`src/rtl/adc_pkg.sv`:
```
// Shared types for the ADC sample averager.
package adc_pkg;

  typedef enum logic {
    IDLE,
    ACCUM
  } avg_state_e;

endpackage : adc_pkg

```
`src/rtl/sync_rise_detect.sv`:
```
// Synchronises an asynchronous level and emits a one-cycle pulse on its rising edge.
module sync_rise_detect #(
  parameter int STAGES = 2
) (
  input  logic clk_i,
  input  logic rst_i,
  input  logic async_i,
  output logic rise_o
);

  logic [STAGES-1:0] sync_q;
  logic              last_q;
  logic              rise_q;

  // Everything resets to the "already high" level, so an input held high through
  // reset never looks like an edge; only a fresh low->high transition fires.
  always_ff @(posedge clk_i or posedge rst_i) begin
    if (rst_i) begin
      sync_q <= '1;
      last_q <= 1'b1;
      rise_q <= 1'b0;
    end else begin
      sync_q <= {sync_q[STAGES-2:0], async_i};
      last_q <= sync_q[STAGES-1];
      rise_q <= sync_q[STAGES-1] & ~last_q;
    end
  end

  assign rise_o = rise_q;

endmodule : sync_rise_detect

```
`src/rtl/adc_sample_averager.sv`:
```
// Averages 2**AVG_LOG2 synchronised SAR samples and offers each result on a valid/ready port.
module adc_sample_averager
  import adc_pkg::*;
#(
  parameter int RESOLUTION  = 12,
  parameter int AVG_LOG2    = 4,
  parameter int SYNC_STAGES = 2
) (
  input  logic                  clk_i,
  input  logic                  rst_i,
  input  logic                  en_i,
  input  logic                  clear_i,
  input  logic [RESOLUTION-1:0] sample_i,
  input  logic                  sample_rdy_i,
  output logic [RESOLUTION-1:0] avg_o,
  output logic                  avg_valid_o,
  input  logic                  avg_ready_i,
  output logic                  overrun_o
);

  localparam int ACC_W = RESOLUTION + AVG_LOG2;
  localparam int CNT_W = (AVG_LOG2 > 0) ? AVG_LOG2 : 1;
  localparam logic [CNT_W-1:0] CNT_MAX = CNT_W'((1 << AVG_LOG2) - 1);

  avg_state_e             state_q, state_d;
  logic [ACC_W-1:0]       acc_q, acc_d, acc_sum, acc_shifted;
  logic [CNT_W-1:0]       cnt_q, cnt_d;
  logic [RESOLUTION-1:0]  result;
  logic                   cap;
  logic                   win_done;
  logic                   handshake;

  sync_rise_detect #(.STAGES(SYNC_STAGES)) u_rdy_sync (
    .clk_i   (clk_i),
    .rst_i   (rst_i),
    .async_i (sample_rdy_i),
    .rise_o  (cap)
  );

  // sample_i is still held by the SAR on the cap cycle, so it is summed directly.
  assign acc_sum     = acc_q + ACC_W'(sample_i);
  assign acc_shifted = acc_sum >> AVG_LOG2;
  assign result      = acc_shifted[RESOLUTION-1:0];
  assign handshake   = avg_valid_o && avg_ready_i;

  // NOTE: every always_comb output gets a default first so no path leaves it unassigned (no latch).
  always_comb begin
    state_d  = state_q;
    acc_d    = acc_q;
    cnt_d    = cnt_q;
    win_done = 1'b0;
    case (state_q)
      IDLE: begin
        acc_d = '0;
        cnt_d = '0;
        if (en_i) state_d = ACCUM;
      end
      ACCUM: begin
        if (!en_i) begin
          state_d = IDLE;
          acc_d   = '0;
          cnt_d   = '0;
        end else if (cap && !clear_i) begin
          if (cnt_q == CNT_MAX) begin
            win_done = 1'b1;
            acc_d    = '0;
            cnt_d    = '0;
          end else begin
            acc_d = acc_sum;
            cnt_d = cnt_q + 1'b1;
          end
        end
      end
      default: state_d = IDLE;
    endcase
    if (clear_i) begin
      acc_d = '0;
      cnt_d = '0;
    end
  end

  // NOTE: sequential state uses non-blocking assignments so every flop samples pre-edge values.
  always_ff @(posedge clk_i or posedge rst_i) begin
    if (rst_i) begin
      state_q <= IDLE;
      acc_q   <= '0;
      cnt_q   <= '0;
    end else begin
      state_q <= state_d;
      acc_q   <= acc_d;
      cnt_q   <= cnt_d;
    end
  end

  // A finished window only lands if the slot is empty or being drained this cycle.
  always_ff @(posedge clk_i or posedge rst_i) begin
    if (rst_i) begin
      avg_o       <= '0;
      avg_valid_o <= 1'b0;
      overrun_o   <= 1'b0;
    end else begin
      if (win_done && (!avg_valid_o || handshake)) begin
        avg_o       <= result;
        avg_valid_o <= 1'b1;
      end else if (handshake) begin
        avg_valid_o <= 1'b0;
      end
      if (clear_i) begin
        overrun_o <= 1'b0;
      end else if (win_done && avg_valid_o && !handshake) begin
        overrun_o <= 1'b1;
      end
    end
  end

endmodule : adc_sample_averager

```
`config.mk`:
```
export PLATFORM = asap7
export DESIGN_NAME = adc_sample_averager
export DESIGN_NICKNAME = d
export VERILOG_FILES = /design/src/rtl/adc_pkg.sv /design/src/rtl/sync_rise_detect.sv /design/src/rtl/adc_sample_averager.sv
export SDC_FILE = /design/constraint.sdc
export NUM_CORES = 1
export LEC_CHECK = 0
export BUFFER_PORTS_ARGS = -buffer_cell BUFx2_ASAP7_75t_R
export CAP_MARGIN = 20
export CORE_ASPECT_RATIO = 1.4
export CORE_UTILIZATION = 30
export CORNER = TC
export CTS_CLUSTER_DIAMETER = 8
export CTS_CLUSTER_SIZE = 28
export DETAILED_ROUTE_END_ITERATION = 8
export GPL_ROUTABILITY_DRIVEN = 1
export GPL_TIMING_DRIVEN = 0
export PLACE_DENSITY_LB_ADDON = 0.3
export SYNTH_ARGS = -nofsm -noshare
export SYNTH_HDL_FRONTEND = slang
export SYNTH_SLANG_ARGS = --single-unit
export TNS_END_PERCENT = 20
```
`constraint.sdc`:
```
# times in ps, capacitances in fF
create_clock -name clk_i -period 340 [get_ports clk_i]
set_clock_uncertainty 10 [all_clocks]
set_input_delay 85 -clock clk_i [delete_from_list [all_inputs] [get_ports clk_i]]
set_output_delay 85 -clock clk_i [all_outputs]
set_load 5 [all_outputs]
```
==> results_dict.tcl, run 1 <==
set metrics [dict create \
    grt_pass1_wl_um 1200 \
    setup_viol 5 \
    die_h_um 15.5 \
    grt_usage 0.0521 \
    synth_area_leaders "DFFASRHQNx1 38%, XNOR2x2 7.0%, AND2x2 5.0%" \
    grt_overflow 0 \
    hold_violations 0 \
    die_w_um 11.6 \
    path_delay_family "compound AO/OA/AOI/OAI gates" \
    synth_compound_area_frac 0.212 \
    vias 2655 \
    finalCritPeriodShare 1.03 \
    tritoncts "built" \
    dr_wl_m4_um 42 \
    clkSlewWorstSetupHoldPaths_ps 24 \
    synth_xor_area_frac 0.104 \
    post-place-ws_ps -54.0 \
    fin_nets 380 \
    initial_core_util 0.307 \
    required_ps 382 \
    yosysTopAreaCellShare 0.381 \
    max_stage_delay_ps 68 \
    cp_max_fo 5 \
    power_leakage_uw 0.0368 \
    synth_top_cell_by_area "DFFASRHQNx1" \
    critPathBufInv 2 \
    syn_area_per_cell_um2 0.140 \
    ys.warnings.count 1 \
    route.detailed.drc 0 \
    timing.rr.end "acc_q[14]" \
    violations "setup timing" \
    status "finished, violations left" \
    final_cell_count_no_fill 460 \
    io_pins 32 \
    drv_cap 0 \
    synth_fa_ha_area_frac 0.0221 \
    port_buffers 31 \
    dp_cells 446 \
    max_clock_freq_mhz 2860 \
    layout-area-overhead-vs-synth_pct 22.2 \
    drt_wl_total_um 742 \
    core_area_um2 126 \
    end_kind "flip-flop" \
    timing.hold.ws_ps 16.3 \
    r2r_cells 10 \
    synthCells 278 \
    worstHoldPathCells 1 \
    worstHoldStart "sample_rdy_i" \
    grt_max_degree 21 \
    clkSinkCount 39 \
    dpl.hpwl_um 587 \
    r2r_start "acc_q[0]" \
    cts_hold_buf 0 \
    antenna_left 0 \
    rows 49 \
    mostFrequentLayoutCells "39 x INVx1, 39 x DFFASRHQNx1, 39 x TIEHIx1" \
    slew_headroom 0.682 \
    synth_comb_area_leader "simple AND/OR/NAND/NOR gates" \
    cp_cell_sequence "INVx2, AND2x4, FAx1, INVx1, MAJx2, AOI211x1, OA31x2, OA21x2, OR3x1, AO32x1" \
    cpMaxStageDelayCell "DFFASRHQNx1" \
    dieArea_um2 180 \
    htreeDepth 2 \
    routed_via_density 5.77 \
    synth_simple_gate_area_share 0.215 \
    clk_root_buffer_cell "BUFx4" \
    worstHoldPathType "in2reg" \
    startpoint_type "flip-flop" \
    cts_buffers 5 \
    drt_iter0_markers 48 \
    ff2ff_setup_slack_ps -10 \
    worst_pin_slew_ps 102 \
    antenna_cells 0 \
    path_class "reg2reg" \
    rsz0062_at_grt "true" \
    grt_pass1_vias 2517 \
    m2Wirelength_um 260 \
    syn_area_um2 38.8 \
    clock_latency_ps 56 \
    fin_ws_ps -9.54 \
    gp_congestion 0.527 \
    first_pass_iters 3 \
    powerDensity_nw_per_um2 5690 \
    ys_types 40 \
    ys_seq_elements 39 \
    period_needed_ps 350 \
    nFillCells 640 \
    worstPathArrival_ps 391 \
    drive_gt1_frac 0.392 \
    drt-wirelength-per-cell_um 1.61 \
    wl_m3_um 411 \
    min_to "u_rdy_sync.sync_q[0]" \
    clockBufferDepth 2 \
    vdd_drop_max_uv 1690 \
    slew_violations 0 \
    ys_seq_area_frac 0.381 \
]
-- what timing repair did --
item | in CTS | in global routing
endpoints found under the setup margin | 7 | 8
pin swaps | 10 | 5
setup buffers | 5 | 1
gates resized for setup | 2 | 0
-- power breakdown --
group	internal, µW	switching [µW]	leakage, µW
Combinational	39.3	39.8	0.0297
Clock	49.9	47.3	0.00122
Sequential	89.1	4.46	0.00587
Total	178	91.5	0.0368
-- final cells by class --
| class | count | area (µm²) | area share |
|---|---|---|---|
| Buffer | 7 | 0.583 | 0.0123 |
| Clock buffer | 7 | 0.889 | 0.0187 |
| Clock inverter | 1 | 0.0729 | 0.00154 |
| Inverter | 43 | 1.97 | 0.0415 |
| Multi-Input combinational cell | 188 | 21.5 | 0.454 |
| Sequential cell | 39 | 14.8 | 0.312 |
| Tap cell | 98 | 2.86 | 0.0602 |
| Tie cell | 39 | 1.71 | 0.0359 |
| Timing Repair Buffer | 38 | 3.05 | 0.0642 |
-- Yosys cell counts (all sizes together) --
cell / instances
OR2: 9
OA211: 5
FA: 1
AO221: 2
XOR2: 7
MAJ: 5
BUF: 7
AOI21: 2
OR3: 11
AND2: 22
AO22: 3
DFFASRHQN: 39
NAND2: 20
NOR3: 4
AO211: 3
OAI22: 3
TIEHI: 1
OAI21: 9
NOR2: 5
AOI22: 1
OA31: 1
AOI211: 2
AND3: 14
AO21: 17
AO222: 1
OR4: 2
INV: 43
AO31: 2
AND4: 4
AOI221: 1
AO32: 4
XNOR2: 18
OA21: 10
-- state kept, by name, indices dropped and copies added, names as in the netlist --
register / flops
u_rdy_sync.sync_q: 2
avg_valid_o: 1
avg_o: 12
acc_q: 16
state_q: 1
overrun_o: 1
cnt_q: 4
u_rdy_sync.last_q: 1
u_rdy_sync.rise_o: 1
-- layer usage --
layer,global-route usage,up-vias,share of wire
M7,0,-,0
M6,0,0,0
M5,0.0197,0,0.036
M4,0.0145,26,0.057
M3,0.117,104,0.55
M2,0.0999,1471,0.35
M1,-,1054,-
-- worst register-to-register path: stages (launching register included) --
cell and delay, ps:
DFFASRHQNx1 68, INVx2 18, AND2x4 21, FAx1 20, INVx1 14, MAJx2 27, AOI211x1 25, OA31x2 38
OA21x2 36, OR3x1 37, AO32x1 32
-- logic make-up (layout without fill, tap and decap cells) --
kind of cell / after synthesis / in the layout
AND/OR/NAND/NOR: 91 / 91
adder cells (fa/ha/maj): 6 / 6
other: 1 / 39
AO/OA/AOI/OAI: 66 / 66
flip-flops: 39 / 39
buffers and inverters: 50 / 96
XOR/XNOR: 25 / 25
-- stage by stage --
stage | power, µW | setup TNS, ps | util | instance area [µm²]
final | 270 | -26.6 | 0.375 | 47.5
after global routing | 282 | -109 | 0.375 | 47.5
after CTS | 274 | -19.6 | 0.375 | 47.4
after detailed placement | 171 | -441 | 0.363 | 45.9
after global placement | 169 | -411 | 0.361 | 45.6
after floorplan | 157 | -22.8 | - | 40.5
-- worst max-delay path by stage --
stage                     cells after the start        end   startpoint  slack, ps
after global placement                       10  acc_q[14]  sample_i[0]        -51
after CTS                                    10  acc_q[14]     acc_q[0]         -8
after floorplan                               9  acc_q[14]  sample_i[0]         -9
after global routing                         10  acc_q[14]     acc_q[0]        -21
after detailed placement                     10  acc_q[14]  sample_i[0]        -54
final                                        10  acc_q[14]     acc_q[0]        -10
(Power assumes the default switching activity.)
==> run 2, diff against run 1 <==
clock period = 300 ps   (was 340 ps; I/O delays follow)
==> run 2 against run 1 <==
The run still ends with setup timing unresolved. Utilization up 0.20 points. Sequential power rose by 14%. Sequential share of layout area is 0.16 points lower. Fmax up 2.1%. Power grew 5.9%. Register-to-register slack got worse by 33 ps. Combinational power rose by 13%. Via count decreased by 1.3%. Clock power shrank 7.7%. Setup slack lost 33 ps. First-iteration DRC count is 31% lower. Critical endpoint is now acc_q[12].
==> results_dict.tcl, run 2 (same netlist as run 1, synthesis figures left out) <==
set metrics [dict create \
    core_area_um2 126 \
    first_pass_iters 4 \
    slew_headroom 0.674 \
    use_m2 0.0993 \
    io_pins 32 \
    grt_most_used_layer "M3" \
    dpl-instance-area_um2 45.9 \
    port_buffers 31 \
    path_class "reg2reg" \
    powerDensity_nw_per_um2 5990 \
    cts_buffers 5 \
    wl_m3_um 396 \
    antenna_left 0 \
    fin_util 0.377 \
    die_h_um 15.5 \
    vias 2620 \
    cts_hold_buf 0 \
    setup_viol 22 \
    grtUsagem4 0.0134 \
    gp_congestion 0.514 \
    vdd_drop_max_uv 2290 \
    cp_num_cells 11 \
    dr_wl_m4_um 35 \
    period_needed_ps 342 \
    drt_wl_total_um 720 \
    mostFrequentLayoutCells "39 x INVx1, 39 x DFFASRHQNx1, 39 x TIEHIx1" \
    grt_max_degree 22 \
    worstHoldPathCells 1 \
    path_delay_family "compound AO/OA/AOI/OAI gates" \
    ff2ff_setup_slack_ps -42 \
    die_w_um 11.6 \
    worstPathArrival_ps 373 \
    rows 49 \
    drive_gt1_frac 0.400 \
    grt_overflow 0 \
    antenna_cells 0 \
    drv_cap 0 \
    max_stage_delay_ps 67 \
    max_clock_freq_mhz 2920 \
    fin_nets 383 \
    clkSinkCount 39 \
    violations "setup timing" \
    drt_iter0_markers 33 \
    cp_max_fo 5 \
    critPathBufInv 3 \
    cp_cell_sequence "INVx2, AND2x4, FAx1, INVx1, MAJx2, AOI211x1, OA31x2, OA21x2, BUFx3, OAI21x1, OA21x2" \
    power_leakage_uw 0.0376 \
    worstHoldPathType "in2reg" \
    r2r_cells 11 \
    clockBufferDepth 2 \
    reg_top3 "acc_q: 16 flops, avg_o: 12 flops, cnt_q: 4 flops" \
    tritoncts "built" \
    slew_violations 0 \
    top_register "acc_q" \
    initial_core_util 0.307 \
    startpoint_type "flip-flop" \
    hold_violations 0 \
    worst_pin_slew_ps 104 \
    m3_usage 0.116 \
    clock_latency_ps 57 \
    rsz0062_at_grt "true" \
    htreeDepth 2 \
    end_kind "flip-flop" \
    grt_pass1_vias 2538 \
    final_area_um2 47.7 \
    route.detailed.drc 0 \
    drt-wirelength-per-cell_um 1.56 \
    final_cell_count_no_fill 463 \
    grt_usage 0.0511 \
    clk_root_buffer_cell "BUFx4" \
    finalCritPeriodShare 1.14 \
    grt_pass1_wl_um 1180 \
    layout-area-overhead-vs-synth_pct 22.8 \
    routed_via_density 5.66 \
    dp_cells 446 \
    m2Wirelength_um 265 \
    clkSlewWorstSetupHoldPaths_ps 25 \
    fin_ws_ps -42.2 \
    nFillCells 658 \
    cpMaxStageDelayCell "DFFASRHQNx1" \
    required_ps 330 \
    status "finished, violations left" \
    dpl.hpwl_um 578 \
    largest_register_ffs 16 \
    crit_path_frequent_cell "OA21x2" \
    dieArea_um2 180 \
]
run 2: per-layer routing:
metal,up-vias,part of all wire
M3,90,0.55
M4,23,0.049
M2,1446,0.37
M1,1061,-
M7,-,0
M5,0,0.032
M6,0,0
run 2: worst paths after layout:
check,from,endpoint
max in group asynchronous,rst_i,u_rdy_sync.sync_q[0]
setup reg to reg,acc_q[0],acc_q[12]
setup / recovery,acc_q[0],acc_q[12]
hold reg to reg,u_rdy_sync.sync_q[0],u_rdy_sync.sync_q[1]
min in group asynchronous,rst_i,acc_q[5]
hold / removal,sample_rdy_i,u_rdy_sync.sync_q[0]
run 2: power by group:
group | internal (µW) | leakage (µW) | switching, µW
sequential | 101 | 0.00587 | 5.91
clock | 36.2 | 0.000819 | 53.4
combinational | 44.9 | 0.0310 | 44.4
total | 182 | 0.0376 | 104
run 2: timing repair:
| item | CTS | global route |
|---|---|---|
| gates resized for setup | 8 | 1 |
| setup endpoints to repair | 21 | 25 |
| setup buffers | 6 | 3 |
| pin swaps | 21 | 9 |
run 2: stage by stage:
step / TNS [ps] / hold slack [ps] / power, µW / worst slack [ps]
detailed placement: -1060 / 39.3 / 194 / -84.9
CTS: -518 / 4.16 / 289 / -45.5
finish: -514 / 5.84 / 286 / -42.2
floorplan: -285 / 36.6 / 178 / -39.8
global route: -719 / 2.00 / 300 / -53.7
global placement: -1017 / 37.9 / 192 / -80.5
run 2: area by class of cell:
type / count / area, µm² / share of cell area
plain buffers: 7 / 0.685 / 0.0144
clock buffers: 6 / 0.583 / 0.0122
clock inverters: 2 / 0.146 / 0.00306
inverters: 43 / 1.97 / 0.0413
multi-input cells: 188 / 21.6 / 0.453
flip-flops and latches: 39 / 14.8 / 0.310
well taps: 98 / 2.86 / 0.0599
tie cells: 39 / 1.71 / 0.0358
repair buffers: 41 / 3.37 / 0.0706
==> run 3, diff against run 2 <==
BUFFER_PORTS_ARGS = -buffer_cell BUFx4_ASAP7_75t_R   (was -buffer_cell BUFx2_ASAP7_75t_R)
CTS_BUF_LIST = BUFx16f_ASAP7_75t_R   (was not set)
==> run 3 against run 2 <==
The run still ends with setup timing unresolved. Largest power group is now the clock network. Final area rose by 4.0%. Clock power rose by 110%. Global-route usage rose by 0.062 points. Setup slack improved by 0.42 ps. Highest routed layer unchanged. Sequential power barely moved. Worst hold slack improved by 27 ps. Flip-flop and latch count did not move. Via count rose by 1.3%. Die area did not move.
==> results_dict.tcl, run 3 (same netlist as run 1, synthesis figures left out) <==
set metrics [dict create \
    path_class "reg2reg" \
    cts_hold_buf 0 \
    io_pins 32 \
    powerDensity_nw_per_um2 7720 \
    core_area_um2 126 \
    first_pass_iters 2 \
    timing.hold.ws_ps 33.2 \
    clock_latency_ps 41 \
    timing.rr.end "acc_q[14]" \
    worstPathArrival_ps 353 \
    drt_wl_total_um 728 \
    gp_congestion 0.513 \
    dpl.hpwl_um 582 \
    grt_max_degree 22 \
    final_cell_count_no_fill 462 \
    cp_max_fo 5 \
    antenna_cells 0 \
    required_ps 311 \
    nFillCells 641 \
    port_buffers 31 \
    vdd_drop_max_uv 2680 \
    period_needed_ps 342 \
    htreeDepth 2 \
    clk_root_buffer_cell "BUFx16f" \
    worst_pin_slew_ps 102 \
    slew_headroom 0.682 \
    slew_violations 0 \
    grt_pass1_wl_um 1210 \
    die_w_um 11.6 \
    worstHoldPathCells 1 \
    routed_via_density 5.74 \
    drive_gt1_frac 0.398 \
    r2r_start "acc_q[0]" \
    mostFrequentLayoutCells "39 x INVx1, 39 x DFFASRHQNx1, 39 x TIEHIx1" \
    drt-wirelength-per-cell_um 1.58 \
    largest_register_ffs 16 \
    fin_ws_ps -41.8 \
    dp_cells 446 \
    grt_pass1_vias 2592 \
    r2r_cells 10 \
    min_to "u_rdy_sync.sync_q[0]" \
    cts_buffers 5 \
    dieArea_um2 180 \
    clockBufferDepth 2 \
    clkSinkCount 39 \
    finalCritPeriodShare 1.14 \
    status "finished, violations left" \
    initial_core_util 0.307 \
    reg_top3 "acc_q: 16 flops, avg_o: 12 flops, cnt_q: 4 flops" \
    drv_cap 0 \
    hold_violations 0 \
    layout-area-overhead-vs-synth_pct 27.7 \
    die_h_um 15.5 \
    fin_nets 382 \
    worstHoldStart "sample_rdy_i" \
    route.detailed.drc 0 \
    top_register "acc_q" \
    rows 49 \
    vias 2653 \
    violations "setup timing" \
    antenna_left 0 \
    rsz0062_at_grt "true" \
    max_clock_freq_mhz 2930 \
    ff2ff_setup_slack_ps -42 \
    drt_iter0_markers 29 \
    power_leakage_uw 0.0416 \
    worstHoldPathType "in2reg" \
    setup_viol 22 \
    clkSlewWorstSetupHoldPaths_ps 11 \
    tritoncts "built" \
    startpoint_type "flip-flop" \
    end_kind "flip-flop" \
    grt_usage 0.0517 \
    grt_overflow 0 \
]
run 3: changes by cell type in the layout (fill, tap and decap cells not counted), sizes merged:
cell | before | now
INV | 45 | 46
BUF | 54 | 52
run 3: timing repair:
action | 4_1_cts | 5_1_grt
setup endpoints to repair | 21 | 24
setup buffers | 6 | 2
pin swaps | 19 | 9
gates resized for setup | 8 | 2
run 3: worst max path at each step:
stage	endpoint	from	slack (ps)	cells after the start
after global routing	acc_q[14]	acc_q[0]	-51	10
final	acc_q[14]	acc_q[0]	-42	10
after detailed placement	acc_q[14]	sample_i[0]	-89	10
after CTS	acc_q[14]	acc_q[0]	-47	10
after floorplan	acc_q[14]	sample_i[0]	-40	9
after global placement	acc_q[14]	sample_i[0]	-84	10
run 3: layout make-up:
cell class / count / area, µm² / area share
buffer: 7 / 0.700 / 0.0141
clock buffer: 5 / 1.60 / 0.0323
clock inverter: 3 / 0.190 / 0.00382
inverter: 43 / 1.98 / 0.0400
multi-input combinational: 188 / 21.6 / 0.435
sequential: 39 / 14.8 / 0.298
tap: 98 / 2.86 / 0.0576
tie: 39 / 1.71 / 0.0344
timing repair buffer: 40 / 4.18 / 0.0843
run 3: worst max-delay path, stage by stage, from the launching register on:
cell,delay (ps)
DFFASRHQNx1,62
INVx2,13
AND2x4,21
FAx1,26
INVx1,16
MAJx2,32
AOI211x1,22
OA31x2,37
OA21x2,32
OR3x1,24
AO32x1,26
run 3: routing by layer:
layer	vias to the layer above	global-route usage	wire, µm
M7	-	0	0
M6	0	0	0
M5	0	0.0181	25
M4	25	0.0141	34
M3	82	0.115	394
M2	1486	0.103	273
M1	1060	-	-
run 3: power by group:
part | switching [µW] | internal (µW)
Clock | 65.9 | 118
Combinational | 44.0 | 46.6
Sequential | 5.94 | 102
run 3: per-stage QoR:
step	cell area [µm²]	TNS, ps	worst slack [ps]	power (µW)	util
final	49.6	-513	-41.8	383	0.392
after global routing	49.6	-700	-51.1	397	0.392
after CTS	49.4	-555	-46.9	387	0.391
after detailed placement	46.8	-1118	-89.4	196	0.370
after global placement	46.5	-1095	-84.3	194	0.368
after floorplan	40.5	-285	-39.8	178	-
